$ cat src/rtl/uc_pilha_param.sv
// Control unit for the stack processor: fetches from ROM, decodes, and sequences RAM, stack,
// temp registers and ALU through one-cycle strobes while tracking stack occupancy and traps.

module uc_pilha_param #(
   parameter int unsigned DATA_W      = 16,
   parameter int unsigned ADDR_W      = 5,
   parameter int unsigned PC_W        = 5,
   parameter int unsigned OP_W        = 5,
   parameter int unsigned STACK_DEPTH = 16,
   localparam int unsigned SP_W       = $clog2(STACK_DEPTH + 1)
) (
   input  logic                     clock,
   input  logic                     reset,
   input  logic                     start,
   input  logic [OP_W+ADDR_W-1:0]   inst,
   input  logic [DATA_W-1:0]        data_mem,
   input  logic                     controle_ula,
   output logic [PC_W-1:0]          a_rom,
   output logic                     rom_en,
   output logic [ADDR_W-1:0]        a_ram,
   output logic                     ram_en,
   output logic                     ram_wren,
   output logic                     pilha_en,
   output logic                     pilha_wren,
   output logic                     controle_pilha,
   output logic [DATA_W-1:0]        data_pilha,
   output logic                     load_temp1,
   output logic                     load_temp2,
   output logic [OP_W-1:0]          opcode,
   output logic [SP_W-1:0]          sp,
   output logic                     busy,
   output logic                     halted,
   output logic                     erro,
   output logic [1:0]               erro_cod
);

   localparam logic [3:0] StIdle   = 4'd0;
   localparam logic [3:0] StFetch  = 4'd1;
   localparam logic [3:0] StDecode = 4'd2;
   localparam logic [3:0] StRd     = 4'd3;
   localparam logic [3:0] StPushWr = 4'd4;
   localparam logic [3:0] StExec   = 4'd5;
   localparam logic [3:0] StWb     = 4'd6;
   localparam logic [3:0] StPopA   = 4'd7;
   localparam logic [3:0] StWr     = 4'd8;
   localparam logic [3:0] StLoadA  = 4'd9;
   localparam logic [3:0] StPopB   = 4'd10;
   localparam logic [3:0] StLoadB  = 4'd11;
   localparam logic [3:0] StBrEval = 4'd12;
   localparam logic [3:0] StNext   = 4'd13;
   localparam logic [3:0] StHalt   = 4'd14;
   localparam logic [3:0] StError  = 4'd15;

   localparam logic [OP_W-1:0] OpPush  = OP_W'(0);
   localparam logic [OP_W-1:0] OpPushI = OP_W'(1);
   localparam logic [OP_W-1:0] OpPushT = OP_W'(2);
   localparam logic [OP_W-1:0] OpPop   = OP_W'(3);
   localparam logic [OP_W-1:0] OpAluLo = OP_W'(4);
   localparam logic [OP_W-1:0] OpAluHi = OP_W'(12);
   localparam logic [OP_W-1:0] OpNot   = OP_W'(13);
   localparam logic [OP_W-1:0] OpGoto  = OP_W'(14);
   localparam logic [OP_W-1:0] OpCndLo = OP_W'(15);
   localparam logic [OP_W-1:0] OpCndHi = OP_W'(19);
   localparam logic [OP_W-1:0] OpHalt  = OP_W'(20);

   logic [3:0]             state_q, state_d;
   logic [PC_W-1:0]        pc_q, pc_d;
   logic [OP_W+ADDR_W-1:0] ir_q, ir_d;
   logic [SP_W-1:0]        sp_q, sp_d;
   logic [1:0]             cod_q, cod_d;
   logic                   taken_q, taken_d;

   logic [OP_W-1:0]   inst_op, ir_op;
   logic [ADDR_W-1:0] inst_arg, ir_arg;
   logic [1:0]        dec_pops;
   logic              dec_net_push, dec_illegal, dec_underflow, dec_overflow;
   logic              ir_is_alu, ir_is_cond;

   assign inst_op  = inst[OP_W+ADDR_W-1 -: OP_W];
   assign inst_arg = inst[ADDR_W-1:0];
   assign ir_op    = ir_q[OP_W+ADDR_W-1 -: OP_W];
   assign ir_arg   = ir_q[ADDR_W-1:0];

   assign ir_is_alu  = ir_op inside {[OpAluLo:OpAluHi]};
   assign ir_is_cond = ir_op inside {[OpCndLo:OpCndHi]};

   // Stack demand of the instruction arriving on inst; pushes that follow pops cannot overflow.
   always_comb begin
      dec_pops     = 2'd0;
      dec_net_push = 1'b0;
      dec_illegal  = 1'b0;
      if (inst_op > OpHalt) begin
         dec_illegal = 1'b1;
      end else if (inst_op inside {[OpAluLo:OpAluHi]}) begin
         dec_pops = 2'd2;
      end else if ((inst_op == OpPop) || (inst_op == OpNot) ||
                   (inst_op inside {[OpCndLo:OpCndHi]})) begin
         dec_pops = 2'd1;
      end else if (inst_op inside {OpPush, OpPushI, OpPushT}) begin
         dec_net_push = 1'b1;
      end
   end

   assign dec_underflow = 32'(dec_pops) > 32'(sp_q);
   assign dec_overflow  = dec_net_push && (sp_q == SP_W'(STACK_DEPTH));

   always_comb begin
      state_d = state_q;
      pc_d    = pc_q;
      ir_d    = ir_q;
      sp_d    = sp_q;
      cod_d   = cod_q;
      taken_d = taken_q;
      case (state_q)
         StIdle, StHalt, StError: begin
            if (start) begin
               pc_d    = '0;
               sp_d    = '0;
               cod_d   = 2'd0;
               taken_d = 1'b0;
               state_d = StFetch;
            end
         end
         StFetch: state_d = StDecode;
         StDecode: begin
            ir_d = inst;
            if (dec_illegal) begin
               cod_d   = 2'd3;
               state_d = StError;
            end else if (dec_underflow) begin
               cod_d   = 2'd2;
               state_d = StError;
            end else if (dec_overflow) begin
               cod_d   = 2'd1;
               state_d = StError;
            end else if (inst_op == OpPush) begin
               state_d = StRd;
            end else if (inst_op == OpPushI) begin
               state_d = StPushWr;
            end else if (inst_op == OpPushT) begin
               state_d = StExec;
            end else if (inst_op == OpGoto) begin
               pc_d    = PC_W'(inst_arg);
               state_d = StFetch;
            end else if (inst_op == OpHalt) begin
               state_d = StHalt;
            end else begin
               state_d = StPopA;
            end
         end
         StRd: state_d = StPushWr;
         StPushWr: begin
            sp_d    = sp_q + SP_W'(1);
            state_d = StNext;
         end
         StExec: state_d = ir_is_cond ? StBrEval : StWb;
         StWb: begin
            sp_d    = sp_q + SP_W'(1);
            state_d = StNext;
         end
         StPopA: begin
            sp_d    = sp_q - SP_W'(1);
            state_d = (ir_op == OpPop) ? StWr : StLoadA;
         end
         StWr:    state_d = StNext;
         StLoadA: state_d = ir_is_alu ? StPopB : StExec;
         StPopB: begin
            sp_d    = sp_q - SP_W'(1);
            state_d = StLoadB;
         end
         StLoadB: state_d = StExec;
         // A taken branch still goes through NEXT so both outcomes cost the same cycles.
         StBrEval: begin
            taken_d = controle_ula;
            state_d = StNext;
         end
         StNext: begin
            pc_d    = taken_q ? PC_W'(ir_arg) : pc_q + PC_W'(1);
            taken_d = 1'b0;
            state_d = StFetch;
         end
         default: state_d = StIdle;
      endcase
   end

   always_ff @(posedge clock or negedge reset) begin
      if (!reset) begin
         state_q <= StIdle;
         pc_q    <= '0;
         ir_q    <= '0;
         sp_q    <= '0;
         cod_q   <= 2'd0;
         taken_q <= 1'b0;
      end else begin
         state_q <= state_d;
         pc_q    <= pc_d;
         ir_q    <= ir_d;
         sp_q    <= sp_d;
         cod_q   <= cod_d;
         taken_q <= taken_d;
      end
   end

   always_comb begin
      rom_en         = (state_q == StFetch);
      ram_en         = (state_q == StRd) || (state_q == StWr);
      ram_wren       = (state_q == StWr);
      pilha_en       = (state_q == StPushWr) || (state_q == StWb) ||
                       (state_q == StPopA)   || (state_q == StPopB);
      pilha_wren     = (state_q == StPushWr) || (state_q == StWb);
      controle_pilha = (state_q == StWb);
      load_temp1     = (state_q == StLoadA);
      load_temp2     = (state_q == StLoadB);
      data_pilha     = '0;
      if (state_q == StPushWr) begin
         data_pilha = (ir_op == OpPush) ? data_mem : DATA_W'(ir_arg);
      end
      opcode   = (state_q inside {StIdle, StFetch, StDecode}) ? '0 : ir_op;
      busy     = !(state_q inside {StIdle, StHalt, StError});
      halted   = (state_q == StHalt);
      erro     = (state_q == StError);
      erro_cod = cod_q;
      sp       = sp_q;
      a_rom    = pc_q;
      a_ram    = ir_arg;
   end

endmodule

$ cat config.mk
export PLATFORM = ihp-sg13g2
export DESIGN_NAME = uc_pilha_param
export DESIGN_NICKNAME = d
export VERILOG_FILES = /design/src/rtl/uc_pilha_param.sv
export SDC_FILE = /design/constraint.sdc
export NUM_CORES = 1
export LEC_CHECK = 0
export ABC_AREA = 1
export BUFFER_PORTS_ARGS = -buffer_cell sg13g2_buf_2
export CORE_MARGIN = 20
export CORE_UTILIZATION = 45
export DETAILED_ROUTE_END_ITERATION = 12
export PLACE_DENSITY_LB_ADDON = 0.3
export SYNTH_ARGS = -nofsm -noshare
export SYNTH_HDL_FRONTEND = slang
export SYNTH_SLANG_ARGS = --single-unit
export TNS_END_PERCENT = 5
$ cat constraint.sdc
create_clock -name clock -period 1 [get_ports clock]
set_input_delay 0.2 -clock clock [delete_from_list [all_inputs] [get_ports clock]]
set_output_delay 0.2 -clock clock [all_outputs]
set_load 0.01 [all_outputs]
After elaboration in Yosys (flattened, before gate mapping) --
Index checks and enable logic that the tools add are counted.
Word-level totals: register bits after elaboration 27, bits in latches 0, RAM bits 0, ROM bits 0, bits of input ports 30, output and inout bits 49, word-level logic and storage cells 123, memories kept 0
Cells by class: add/subtract/negate cells 3, multiply operators 0, divide/modulo/power cells 0, magnitude comparators 10, eq/ne operators 32, shifts and indexed selects 0, muxes and demuxes 42, bitwise gates (word level) 0, reductions and logical operators 30
Operators with widths (count):
- $mux 5 | 10
- $mux 4 | 11
- $pmux 4 s11 | 1
- $eq 4x4->1 const B | 8
- $mux 16 | 2
- $pmux 5 s3 | 2
- $reduce_bool 3->1 | 6
- $eq 4x3->1 const B | 4
- $ne 2x2->1 const B | 8
- $eq 5x2->1 const B | 3
- $mux 2 | 6
- $add 5x1->5 const B | 2
- $eq 5x4->1 const B | 2
- $eq 5x5->1 const B | 2
- $ge 5x3->1 const B | 2
- $ge 5x4->1 const B | 2
- $le 5x4->1 const B | 2
- $le 5x5->1 const B | 2
- $logic_not 5->1 | 2
- $reduce_and 9->1 | 1
- $eq 4x2->1 const B | 2
- $mux 1 | 8
- $logic_or 1x1->1 | 6
- $eq 5x1->1 const B | 1
- other kinds (16) | 22

Longest topological paths before layout --
Gate-level depths: netlist of the first run.
depth in word-level cells 11, gate-level depth with buffers 11, mapped depth without buffers 11

Worst setup path after synthesis of the first run --
OpenSTA, ideal clock, no wires.
kind register to output, start register state_q[0], end output port data_pilha[10], arrival 0.950 ns, required time 0.800 ns, setup slack -0.150 ns, cell stages (with the launch flop) 7, path buffers 1, cell sequence dfrbpq_1 nor2_1 inv_1 nor2_1 inv_1 buf_2 nor3_1
Between the ends: cells in the longest elaborated chain, start to end 2
RTL lines:
- from (decl) | RTL line 66 | logic [3:0] state_q, state_d;
- from (signal assigned) | RTL line 188 | state_q <= StIdle;
- from (signal assigned) | RTL line 195 | state_q <= state_d;
- $eq 4x3->1 | RTL line 215 | if (state_q == StPushWr) begin
- $mux 16 | RTL line 215
- to (decl) | RTL line 26 | output logic [DATA_W-1:0] data_pilha,
Every way passes these cells.

Final worst setup path of the first run --
start register state_q[1], end output port data_pilha[10]
Same word-level chain as after synthesis.

==> results of run 1 <==
## what timing repair did
action	CTS	global route
hold endpoints to repair	0	0
setup endpoints to repair	51	59
resized for setup	24	32
setup buffers	4	1
pin swaps	4	8
## area by class of cell
type / count / area, sq um / area share, %
clock buffer: 7 / 87.1 / 1.59
clock inverter: 1 / 5.44 / 0.0996
inverter: 58 / 350 / 6.41
timing repair buffer: 188 / 1650 / 30.2
sequential: 27 / 1330 / 24.3
multi-input combinational: 215 / 2040 / 37.3
## logic make-up (layout without fill, tap and decap cells)
group,Yosys count,in the layout,synth area share (%)
AND/OR/NAND/NOR,150,150,34.3
buffers and inverters,68,254,11.1
AO/OA/AOI/OAI,63,63,16.6
flip-flops,27,27,37.1
XOR/XNOR,2,2,0.814
## cell usage in the layout, fill, tap and decap left out, types with 10 or more instances in the layout
cell type	netlist	layout
sg13g2_nor2_2	4	19
sg13g2_a21oi_1	18	14
sg13g2_nor2_1	40	25
sg13g2_nand3_1	17	17
sg13g2_nand2_1	48	41
sg13g2_nor3_2	1	13
sg13g2_o21ai_1	37	37
sg13g2_buf_2	1	96
sg13g2_inv_2	1	13
sg13g2_buf_1	9	86
sg13g2_inv_1	56	44
sg13g2_dfrbpq_1	27	23
sg13g2_nor3_1	22	10
## through the flow
stage / setup slack [ps] / util, % / total power [mW]
after floorplan: -19.9 / - / 4.28
after global placement: -80.5 / 69.5 / 5.72
after detailed placement: -142 / 69.5 / 5.80
after CTS: -246 / 72.5 / 6.41
after global routing: -354 / 74.0 / 7.11
final: -272 / 74.0 / 6.65
## cell usage after synthesis (2+ instances only)
cell	instances
sg13g2_nand2_2	2
sg13g2_nor3_1	22
sg13g2_nand2_1	48
sg13g2_dfrbpq_1	27
sg13g2_a22oi_1	6
sg13g2_nand2b_1	5
sg13g2_nand3_1	17
sg13g2_o21ai_1	37
sg13g2_nor2b_1	8
sg13g2_nor2_1	40
sg13g2_a21oi_2	2
sg13g2_nand4_1	2
sg13g2_nor2_2	4
sg13g2_buf_1	9
sg13g2_a21oi_1	18
sg13g2_inv_1	56
## worst min-delay path by stage
stage	startpoint	end	slack [ps]	cells past startpoint
4_1_cts	inst[0]	ir_q[0]	160	3
2_1_floorplan	reset	a_rom[0]	300	0
3_5_place_dp	erro_cod[0]	erro_cod[0]	290	2
3_3_place_gp	erro_cod[0]	erro_cod[0]	290	2
5_1_grt	inst[0]	ir_q[0]	160	3
6_report	inst[0]	ir_q[0]	170	3
## power groups by stage
stage / combinational (mW) / clock (mW) / sequential, mW
floorplan: 1.75 / 0 / 2.54
global placement: 3.21 / 0 / 2.50
detailed placement: 3.28 / 0 / 2.52
CTS: 3.45 / 0.467 / 2.50
global route: 4.04 / 0.505 / 2.57
finish: 3.67 / 0.463 / 2.52
## sequential cells by signal, indices dropped and copies added (netlist names)
name / count
ir_q: 10
sp: 5
taken_q: 1
erro_cod: 2
a_rom: 5
state_q: 4
## layer usage
| metal | track usage, % | vias to the layer above | share of wire, % | wire (um) |
|---|---|---|---|---|
| Metal1 | - | 1390 | - | - |
| Metal2 | 21.8 | 1180 | 57 | 5890 |
| Metal3 | 12.3 | 62 | 40 | 4160 |
| Metal4 | 0 | 0 | 2.9 | 295 |
| Metal5 | 0 | - | 0 | 0 |
## worst max-delay path, delay by kind of cell, from the launching register on
kind | cells | cell delay (ps)
buffers and inverters | 4 | 340
DFF | 1 | 220
and+or+nand+nor | 3 | 310
==> metrics.txt, run 1 <==
# TYPE chip_impl_metric gauge
chip_impl_metric{name="switching_share",unit="%"} 38.9
chip_impl_metric{name="total_switching_power",unit="mW"} 2.59
chip_impl_metric{name="power.density",unit="mW/mm^2"} 1220
chip_impl_metric{name="dieArea",unit="sq mm"} 0.0167
chip_impl_metric{name="synth.yosys.seq_area_share",unit="%"} 37.1
chip_impl_metric{name="antenna_violating_nets_post_route",unit=""} 0
chip_impl_metric{name="die_y",unit="um"} 129
chip_impl_metric{name="synthesis.instances",unit=""} 310
chip_impl_info{name="grt_setup_unrepaired",value="yes"} 1
chip_impl_metric{name="worst_pin_slew",unit="ps"} 228
chip_impl_metric{name="dpl-instance-area",unit="sq mm"} 0.00513
chip_impl_info{name="cts_root_buffer",value="sg13g2_buf_4"} 1
chip_impl_metric{name="drt-pass1-iter-count",unit=""} 4
chip_impl_info{name="yosys-top-cells-area",value="sg13g2_dfrbpq_1, sg13g2_nand2_1, sg13g2_o21ai_1"} 1
chip_impl_metric{name="wl_per_cell",unit="um"} 20.9
chip_impl_metric{name="clk_latency",unit="ps"} 200
chip_impl_metric{name="fmax",unit="GHz"} 0.786
chip_impl_metric{name="p_leak",unit="nW"} 161
chip_impl_info{name="violations",value="negative setup slack"} 1
chip_impl_metric{name="total_wirelength_of_the_detailed_routed_design",unit="mm"} 10.3
chip_impl_info{name="crit_path_start",value="state_q[1]"} 1
chip_impl_metric{name="initial_utilization",unit="%"} 48.3
chip_impl_metric{name="grt_pass1_vias",unit=""} 2525
chip_impl_metric{name="clkTransAtPathRegs",unit="ps"} 50
chip_impl_metric{name="setup_slack",unit="ps"} -272
chip_impl_info{name="hold_class",value="in2reg"} 1
chip_impl_metric{name="tap-cell-count",unit=""} 0
chip_impl_metric{name="critical_path_required",unit="ps"} 800
chip_impl_metric{name="io_buffers",unit=""} 78
chip_impl_metric{name="io_pins",unit=""} 79
chip_impl_metric{name="cp_data_arrival_time",unit="ps"} 1070
chip_impl_metric{name="max-clock-path-buffers",unit=""} 2
chip_impl_metric{name="viasPerCell",unit=""} 5.31
chip_impl_info{name="synth_largest_area_cell",value="sg13g2_dfrbpq_1"} 1
chip_impl_metric{name="drv_fanout",unit=""} 0
chip_impl_metric{name="ctsHtreeMaxLevel",unit=""} 2
chip_impl_metric{name="finalNetCount",unit=""} 525
chip_impl_metric{name="drc_markers",unit=""} 0
chip_impl_metric{name="path_max_fanout",unit=""} 8
chip_impl_metric{name="numCtsBuffers",unit=""} 5
chip_impl_info{name="critical_path.reg2reg.endpoint",value="a_rom[3]"} 1
chip_impl_metric{name="grt_first_pass_wirelength",unit="mm"} 15.3
chip_impl_metric{name="coreArea",unit="sq mm"} 0.00738
chip_impl_metric{name="setup_total_negative_slack",unit="ps"} -7260
chip_impl_metric{name="report.final.hold_viol_count",unit=""} 0
chip_impl_metric{name="synthesis.nets",unit=""} 340
chip_impl_metric{name="detail_route.iter0.violations",unit=""} 125
chip_impl_metric{name="nFillCells",unit=""} 346
chip_impl_metric{name="gp_congestion",unit=""} 0.540
chip_impl_metric{name="worst_case_reg_to_reg_path_depth",unit=""} 9
chip_impl_metric{name="dpl.cell_count",unit=""} 483
chip_impl_metric{name="regToRegSetupSlack",unit="ps"} -150
chip_impl_metric{name="power_frac_seq",unit="%"} 37.9
chip_impl_metric{name="timing.max_slew.rel_slack",unit="%"} 90.9
chip_impl_metric{name="vdd_ir_drop_max",unit="mV"} 17.2
chip_impl_info{name="synth_top_flop_cell",value="sg13g2_dfrbpq_1"} 1
chip_impl_metric{name="final.setup_skew",unit="ps"} 4.63
chip_impl_metric{name="yosysWarnings",unit=""} 1
chip_impl_metric{name="syn-cell-area",unit="sq mm"} 0.00357
chip_impl_info{name="timing.critical_path.mode_cell",value="sg13g2_nor2_2"} 1
chip_impl_metric{name="rows",unit=""} 22
chip_impl_metric{name="gr-usage-all-layers",unit="%"} 8.25
chip_impl_metric{name="cts_hold_repair.buffers",unit=""} 0
chip_impl_metric{name="via_count",unit=""} 2632
chip_impl_metric{name="final_period_minus_worst_setup_slack",unit="ps"} 1270
chip_impl_metric{name="ys_seq_elements",unit=""} 27
chip_impl_metric{name="post-route-cell-area",unit="sq mm"} 0.00546
chip_impl_metric{name="timing.final.max_slew_violations",unit=""} 0
chip_impl_metric{name="clock-sinks",unit=""} 27
chip_impl_metric{name="syn_avg_cell_area",unit="sq um"} 11.5
chip_impl_info{name="worstSetupEndpointType",value="primary output"} 1
chip_impl_metric{name="comb_power_share",unit="%"} 55.1
chip_impl_metric{name="cap_viol_max_count",unit=""} 0
chip_impl_metric{name="flow.area_growth_from_synthesis",unit="%"} 53.2
chip_impl_metric{name="grt.overflow.total",unit=""} 0
chip_impl_info{name="rr_startpoint",value="state_q[0]"} 1
chip_impl_metric{name="grt_max_degree",unit=""} 9
chip_impl_info{name="tritoncts",value="done"} 1
chip_impl_metric{name="dp.final_hpwl",unit="mm"} 8.32
chip_impl_metric{name="power_frac_clock",unit="%"} 7.0
chip_impl_metric{name="intPower",unit="mW"} 4.07
chip_impl_metric{name="timing.hold.ws",unit="ps"} 169
chip_impl_metric{name="post_layout_nonfiller_instances",unit=""} 496
chip_impl_metric{name="antenna_cell_count",unit=""} 0
chip_impl_info{name="crit_chain",value="nor2_2 > inv_1 > nor2_2 > inv_2 > buf_8 > nor3_2 > buf_2"} 1
chip_impl_info{name="worstSetupStartpointType",value="flop"} 1
chip_impl_metric{name="synthDistinctLibCells",unit=""} 23
chip_impl_metric{name="drive_above_1_share",unit="%"} 35.5
chip_impl_metric{name="final.period_utilization",unit="%"} 127
chip_impl_metric{name="setup_viol",unit=""} 56
chip_impl_info{name="path_class",value="reg2out"} 1
chip_impl_metric{name="critical-path-max-stage-delay",unit="ps"} 220
chip_impl_metric{name="grt_antenna_before_repair",unit=""} 0
chip_impl_metric{name="floorplan.die.width",unit="um"} 129
chip_impl_info{name="critical-path-slowest-cell",value="sg13g2_dfrbpq_2"} 1
chip_impl_info{name="outcome",value="finished, violations left"} 1
chip_impl_metric{name="yosys.area.top_type_share",unit="%"} 37.1
chip_impl_info{name="timing.critical_path.to",value="data_pilha[10]"} 1
Power figures use the tool's default switching activity.
==> run 2: changes to the inputs <==
REMOVE_ABC_BUFFERS = 1   (was not set)
==> run 2 against run 1 <==
  * The run still ends with negative setup slack unresolved
  * Die area stayed put
  * Non-clock buffer count is 6 lower
  * Combinational power hardly changed
  * Clock power is 11% lower
  * Fmax is 1.3% higher
  * Sequential cell count stayed put
  * Final cell count is 1.6% lower
  * Worst hold slack better by 10 ps
  * Largest cell class unchanged
  * Largest power group unchanged
==> metrics.txt, run 2 (same netlist as run 1, synthesis figures left out) <==
# TYPE chip_impl_metric gauge
chip_impl_metric{name="finalNetCount",unit=""} 519
chip_impl_info{name="outcome",value="finished, violations left"} 1
chip_impl_metric{name="gr-usage-all-layers",unit="%"} 7.90
chip_impl_metric{name="dpl-instance-area",unit="sq mm"} 0.00497
chip_impl_metric{name="coreArea",unit="sq mm"} 0.00738
chip_impl_metric{name="post-route-cell-area",unit="sq mm"} 0.00534
chip_impl_metric{name="critical-path-max-stage-delay",unit="ps"} 220
chip_impl_metric{name="clk_latency",unit="ps"} 200
chip_impl_metric{name="floorplan.die.width",unit="um"} 129
chip_impl_metric{name="dp.final_hpwl",unit="mm"} 8.26
chip_impl_metric{name="detail_route.iter0.violations",unit=""} 132
chip_impl_metric{name="die_y",unit="um"} 129
chip_impl_metric{name="final_period_minus_worst_setup_slack",unit="ps"} 1250
chip_impl_metric{name="cp_data_arrival_time",unit="ps"} 1050
chip_impl_metric{name="antenna_cell_count",unit=""} 0
chip_impl_metric{name="path_max_fanout",unit=""} 5
chip_impl_metric{name="flow.area_growth_from_synthesis",unit="%"} 49.7
chip_impl_metric{name="fmax",unit="GHz"} 0.797
chip_impl_metric{name="io_buffers",unit=""} 78
chip_impl_metric{name="critical_path_required",unit="ps"} 800
chip_impl_metric{name="timing.max_slew.rel_slack",unit="%"} 90.6
chip_impl_metric{name="final.setup_skew",unit="ps"} 5.28
chip_impl_metric{name="largest_register_ff_count",unit=""} 10
chip_impl_metric{name="final.period_utilization",unit="%"} 125
chip_impl_metric{name="via_count",unit=""} 2576
chip_impl_metric{name="report.final.hold_viol_count",unit=""} 0
chip_impl_metric{name="worst_pin_slew",unit="ps"} 235
chip_impl_metric{name="max-clock-path-buffers",unit=""} 2
chip_impl_metric{name="viasPerCell",unit=""} 5.28
chip_impl_metric{name="numCtsBuffers",unit=""} 5
chip_impl_info{name="cts_root_buffer",value="sg13g2_buf_4"} 1
chip_impl_metric{name="setup_viol",unit=""} 49
chip_impl_metric{name="rows",unit=""} 22
chip_impl_metric{name="vdd_ir_drop_max",unit="mV"} 14.5
chip_impl_metric{name="timing.hold.ws",unit="ps"} 179
chip_impl_metric{name="tap-cell-count",unit=""} 0
chip_impl_metric{name="timing.final.max_slew_violations",unit=""} 0
chip_impl_info{name="tritoncts",value="done"} 1
chip_impl_info{name="worstSetupEndpointType",value="primary output"} 1
chip_impl_info{name="layout_commonest_cell",value="sg13g2_buf_2"} 1
chip_impl_metric{name="grt_pass1_vias",unit=""} 2486
chip_impl_info{name="crit_chain",value="buf_2 > nand2_2 > buf_1 > o21ai_1 > buf_2 > buf_2"} 1
chip_impl_metric{name="cap_viol_max_count",unit=""} 0
chip_impl_metric{name="grt.overflow.total",unit=""} 0
chip_impl_metric{name="metal3_wirelength",unit="mm"} 4.39
chip_impl_metric{name="route.layer.metal2.wl",unit="mm"} 5.55
chip_impl_info{name="violations",value="negative setup slack"} 1
chip_impl_metric{name="ctsHtreeMaxLevel",unit=""} 2
chip_impl_metric{name="clock-sinks",unit=""} 27
chip_impl_metric{name="antenna_violating_nets_post_route",unit=""} 0
chip_impl_metric{name="power.density",unit="mW/mm^2"} 1230
chip_impl_metric{name="grt_first_pass_wirelength",unit="mm"} 14.9
chip_impl_metric{name="grt_antenna_before_repair",unit=""} 0
chip_impl_metric{name="drt-pass1-iter-count",unit=""} 4
chip_impl_metric{name="setup_slack",unit="ps"} -255
chip_impl_metric{name="clkTransAtPathRegs",unit="ps"} 50
chip_impl_info{name="worstSetupStartpointType",value="flop"} 1
chip_impl_metric{name="dieArea",unit="sq mm"} 0.0167
chip_impl_metric{name="total_wirelength_of_the_detailed_routed_design",unit="mm"} 10.2
chip_impl_info{name="path_class",value="reg2out"} 1
chip_impl_metric{name="drc_markers",unit=""} 0
chip_impl_metric{name="p_leak",unit="nW"} 159
chip_impl_metric{name="gp_congestion",unit=""} 0.492
chip_impl_metric{name="drive_above_1_share",unit="%"} 33.8
chip_impl_metric{name="io_pins",unit=""} 79
chip_impl_info{name="layout_common_cells",value="sg13g2_buf_2, sg13g2_buf_1, sg13g2_inv_1, sg13g2_nand2_1, sg13g2_o21ai_1"} 1
chip_impl_metric{name="metal4_wirelength",unit="um"} 308
chip_impl_metric{name="drv_fanout",unit=""} 0
chip_impl_info{name="hold_class",value="in2reg"} 1
chip_impl_info{name="timing.critical_path.mode_cell",value="sg13g2_buf_2"} 1
chip_impl_info{name="top_register",value="ir_q"} 1
chip_impl_metric{name="wl_per_cell",unit="um"} 21.0
chip_impl_metric{name="initial_utilization",unit="%"} 48.3
chip_impl_info{name="grt_setup_unrepaired",value="yes"} 1
chip_impl_metric{name="setup_total_negative_slack",unit="ps"} -7330
chip_impl_info{name="critical-path-slowest-cell",value="sg13g2_dfrbpq_2"} 1
chip_impl_metric{name="grt_max_degree",unit=""} 9
run 2: changes by cell type in the layout (fill, tap and decap cells not counted), sizes merged:
cell and delta:
buf -8
run 2: layout make-up:
cell class	count	area, sq um
repair buffers	182	1590
flip-flops and latches	27	1330
clock inverters	1	5.44
inverters	58	343
fillers	390	2040
clock buffers	5	72.6
multi-input cells	215	1990
run 2: what timing repair did:
action,4_1_cts,5_1_grt
hold buffers,0,0
setup buffers,3,0
hold endpoints to repair,0,0
setup endpoints to repair,59,58
gates resized for setup,33,39
gates cloned,0,0
pin swaps,7,6
run 2: worst paths after layout:
| kind | from | end | slack [ps] | cells after the start |
|---|---|---|---|---|
| max in group asynchronous | reset | ir_q[8] | 450 | 2 |
| setup reg to reg | state_q[2] | sp[4] | -240 | 11 |
| hold reg to reg | erro_cod[0] | erro_cod[0] | 300 | 2 |
| hold / removal | inst[0] | ir_q[0] | 180 | 3 |
| min in group asynchronous | reset | state_q[3] | 250 | 1 |
| setup / recovery | state_q[2] | pilha_en | -250 | 6 |
run 2: metal layers:
| layer | track usage, % | share of wire, % | vias up |
|---|---|---|---|
| Metal4 | 0 | 3.0 | 0 |
| Metal5 | 0 | 0 | - |
| Metal2 | 20.2 | 54 | 1146 |
| Metal1 | - | - | 1369 |
| Metal3 | 12.3 | 43 | 61 |
run 2: metrics by stage:
stage | power [mW] | std cells | setup slack, ps | util, %
floorplan | 4.14 | 300 | -272 | -
global placement | 5.60 | 479 | -128 | 67.2
detailed placement | 5.71 | 479 | -181 | 67.2
CTS | 6.34 | 488 | -258 | 70.1
global route | 7.02 | 488 | -347 | 72.3
finish | 6.56 | 488 | -255 | 72.3
run 2: critical path, delay by kind of cell (launching register included):
family / cells / cell delay (ps)
AOI/OAI and AO/OA: 1 / 150
buffers and inverters: 4 / 400
DFF: 1 / 220
and+or+nand+nor: 1 / 90
run 2: report_power, final:
part	total, mW	switching [mW]	internal (mW)
registers	2.50	0.262	2.24
logic	3.64	2.05	1.59
clock network	0.413	0.225	0.188
==> run 3: changes to the inputs <==
CORE_ASPECT_RATIO = 0.6   (was not set)
PLACE_DENSITY = 0.75   (was not set)
PLACE_DENSITY_LB_ADDON = not set   (was 0.3)
==> run 3 against run 2 <==
  * The flow still finishes with violations (negative setup slack)
  * Register-to-register slack lost 30 ps
  * Global-route usage grew 0.49 points
  * Final cell count grew 1.4%
  * Utilization grew 1.3 points
  * Clock skew grew 1.2 ps
  * Worst setup slack lost 100 ps
  * Worst hold slack gained 1.3 ps
  * Sequential cell count is the same
  * Sequential share of layout area shrank 0.44 points
==> metrics.txt, run 3 (same netlist as run 1, synthesis figures left out) <==
# TYPE chip_impl_metric gauge
chip_impl_metric{name="die_y",unit="um"} 109
chip_impl_metric{name="p_leak",unit="nW"} 156
chip_impl_info{name="layout_common_cells",value="sg13g2_buf_1, sg13g2_buf_2, sg13g2_inv_1, sg13g2_o21ai_1, sg13g2_nand2_1"} 1
chip_impl_info{name="worstSetupStartpointType",value="flop"} 1
chip_impl_info{name="cts_root_buffer",value="sg13g2_buf_4"} 1
chip_impl_metric{name="antenna_cell_count",unit=""} 0
chip_impl_metric{name="report.final.hold_viol_count",unit=""} 0
chip_impl_metric{name="drive_above_1_share",unit="%"} 31.9
chip_impl_metric{name="setup_viol",unit=""} 52
chip_impl_metric{name="drv_fanout",unit=""} 0
chip_impl_info{name="worstSetupEndpointType",value="primary output"} 1
chip_impl_metric{name="coreArea",unit="sq mm"} 0.00737
chip_impl_metric{name="setup_slack",unit="ps"} -355
chip_impl_metric{name="final.period_utilization",unit="%"} 136
chip_impl_metric{name="flow.area_growth_from_synthesis",unit="%"} 52.2
chip_impl_metric{name="vdd_ir_drop_max",unit="mV"} 14.7
chip_impl_metric{name="cap_viol_max_count",unit=""} 0
chip_impl_info{name="grt_setup_unrepaired",value="yes"} 1
chip_impl_metric{name="largest_register_ff_count",unit=""} 10
chip_impl_metric{name="power.density",unit="mW/mm^2"} 1240
chip_impl_metric{name="worst_pin_slew",unit="ps"} 275
chip_impl_info{name="top_register",value="ir_q"} 1
chip_impl_metric{name="initial_utilization",unit="%"} 48.4
chip_impl_metric{name="grt_antenna_before_repair",unit=""} 0
chip_impl_metric{name="final_period_minus_worst_setup_slack",unit="ps"} 1360
chip_impl_metric{name="grt.overflow.total",unit=""} 0
chip_impl_metric{name="fmax",unit="GHz"} 0.738
chip_impl_metric{name="post_layout_nonfiller_instances",unit=""} 495
chip_impl_metric{name="rows",unit=""} 17
chip_impl_metric{name="timing.max_slew.rel_slack",unit="%"} 89.0
chip_impl_info{name="path_class",value="reg2out"} 1
chip_impl_info{name="layout_commonest_cell",value="sg13g2_buf_1"} 1
chip_impl_metric{name="clk_latency",unit="ps"} 190
chip_impl_info{name="tritoncts",value="done"} 1
chip_impl_metric{name="dpl.cell_count",unit=""} 482
chip_impl_metric{name="clkTransAtPathRegs",unit="ps"} 50
chip_impl_metric{name="floorplan.die.width",unit="um"} 155
chip_impl_metric{name="gr-usage-all-layers",unit="%"} 8.39
chip_impl_metric{name="io_buffers",unit=""} 78
chip_impl_metric{name="clock-sinks",unit=""} 27
chip_impl_metric{name="antenna_violating_nets_post_route",unit=""} 0
chip_impl_metric{name="drt-pass1-iter-count",unit=""} 4
chip_impl_metric{name="via_count",unit=""} 2681
chip_impl_metric{name="grt_max_degree",unit=""} 9
chip_impl_metric{name="io_pins",unit=""} 79
chip_impl_info{name="hold_class",value="in2reg"} 1
chip_impl_metric{name="power",unit="mW"} 6.76
chip_impl_metric{name="viasPerCell",unit=""} 5.42
chip_impl_metric{name="grt_first_pass_wirelength",unit="mm"} 16.4
chip_impl_metric{name="grt_pass1_vias",unit=""} 2613
chip_impl_metric{name="max-clock-path-buffers",unit=""} 2
chip_impl_metric{name="drc_markers",unit=""} 0
chip_impl_metric{name="cp_data_arrival_time",unit="ps"} 1160
chip_impl_metric{name="path_max_fanout",unit=""} 8
chip_impl_metric{name="critical_path_required",unit="ps"} 800
chip_impl_metric{name="tap-cell-count",unit=""} 0
chip_impl_metric{name="dp.final_hpwl",unit="mm"} 8.95
chip_impl_metric{name="final.setup_skew",unit="ps"} 6.48
chip_impl_metric{name="finalNetCount",unit=""} 526
chip_impl_metric{name="gp_congestion",unit=""} 0.511
chip_impl_metric{name="ctsHtreeMaxLevel",unit=""} 2
chip_impl_metric{name="detail_route.iter0.violations",unit=""} 147
chip_impl_info{name="violations",value="negative setup slack"} 1
chip_impl_metric{name="wl_per_cell",unit="um"} 22.6
chip_impl_metric{name="dieArea",unit="sq mm"} 0.0169
chip_impl_metric{name="timing.final.max_slew_violations",unit=""} 0
chip_impl_metric{name="total_wirelength_of_the_detailed_routed_design",unit="mm"} 11.2
chip_impl_metric{name="numCtsBuffers",unit=""} 5
chip_impl_info{name="outcome",value="finished, violations left"} 1
-- run 3: cell types whose count changed in the layout (fill, tap and decap cells not counted), moves of 4 or more --
cell	before	now
sg13g2_buf_2	94	88
sg13g2_nor3_1	12	16
sg13g2_buf_1	79	91
sg13g2_nor3_2	11	7
sg13g2_nand2_2	7	15
sg13g2_inv_2	12	8
sg13g2_nand2_1	43	35
-- run 3: through the flow --
stage | setup TNS (ps) | setup WS [ps] | instance area [sq um] | hold WS, ps | util (%)
detailed placement | -4990 | -215 | 4990 | 290 | 67.7
CTS | -9830 | -307 | 5170 | 176 | 70.1
global placement | -3870 | -194 | 4990 | 289 | 67.7
global route | -12840 | -429 | 5430 | 170 | 73.6
finish | -8780 | -355 | 5430 | 181 | 73.6
floorplan | -5880 | -272 | 3490 | 297 | -
-- run 3: timing repair --
item,in CTS,in global routing
setup buffers,6,2
pin swaps,7,8
resized for setup,20,50
setup endpoints to repair,59,59
hold buffers,0,0
-- run 3: where the power goes --
group / internal (mW) / total (mW) / switching, mW
sequential: 2.24 / 2.50 / 0.269
combinational: 1.65 / 3.82 / 2.17
clock: 0.189 / 0.429 / 0.241
-- run 3: routing by layer --
metal	wire, um	vias to the layer above	share of wire (%)	GRT usage, %
Metal1	-	1389	-	-
Metal2	5760	1200	51	19.7
Metal4	442	3	3.9	0.135
Metal5	45	-	0.40	0
Metal3	4950	89	44	14.3
-- run 3: worst paths after layout --
check                                     end  slack (ps)    startpoint  cells past startpoint
worst max-delay path            data_pilha[0]        -360       ir_q[7]                      8
worst min-delay path                  taken_q         180  controle_ula                      3
worst max register to register     state_q[1]        -270       ir_q[7]                     12
worst min register to register    erro_cod[0]         320   erro_cod[0]                      2
max in group asynchronous            a_rom[4]         530         reset                      2
min in group asynchronous          state_q[1]         260         reset                      1
-- run 3: area by class of cell --
type,count,area (sq um)
multi-input combinational,215,1980
fill,368,1940
timing repair buffer,189,1690
sequential,27,1330
inverter,58,347
clock buffer,5,72.6
clock inverter,1,5.44
-- run 3: critical path: stages (launching register included) --
cell and delay (ps):
sg13g2_dfrbpq_1 190, sg13g2_inv_2 40, sg13g2_nand2_2 60, sg13g2_nor2_2 70, sg13g2_nand3_1 180, sg13g2_buf_4 150, sg13g2_o21ai_1 130, sg13g2_a21oi_1 60
sg13g2_buf_2 100
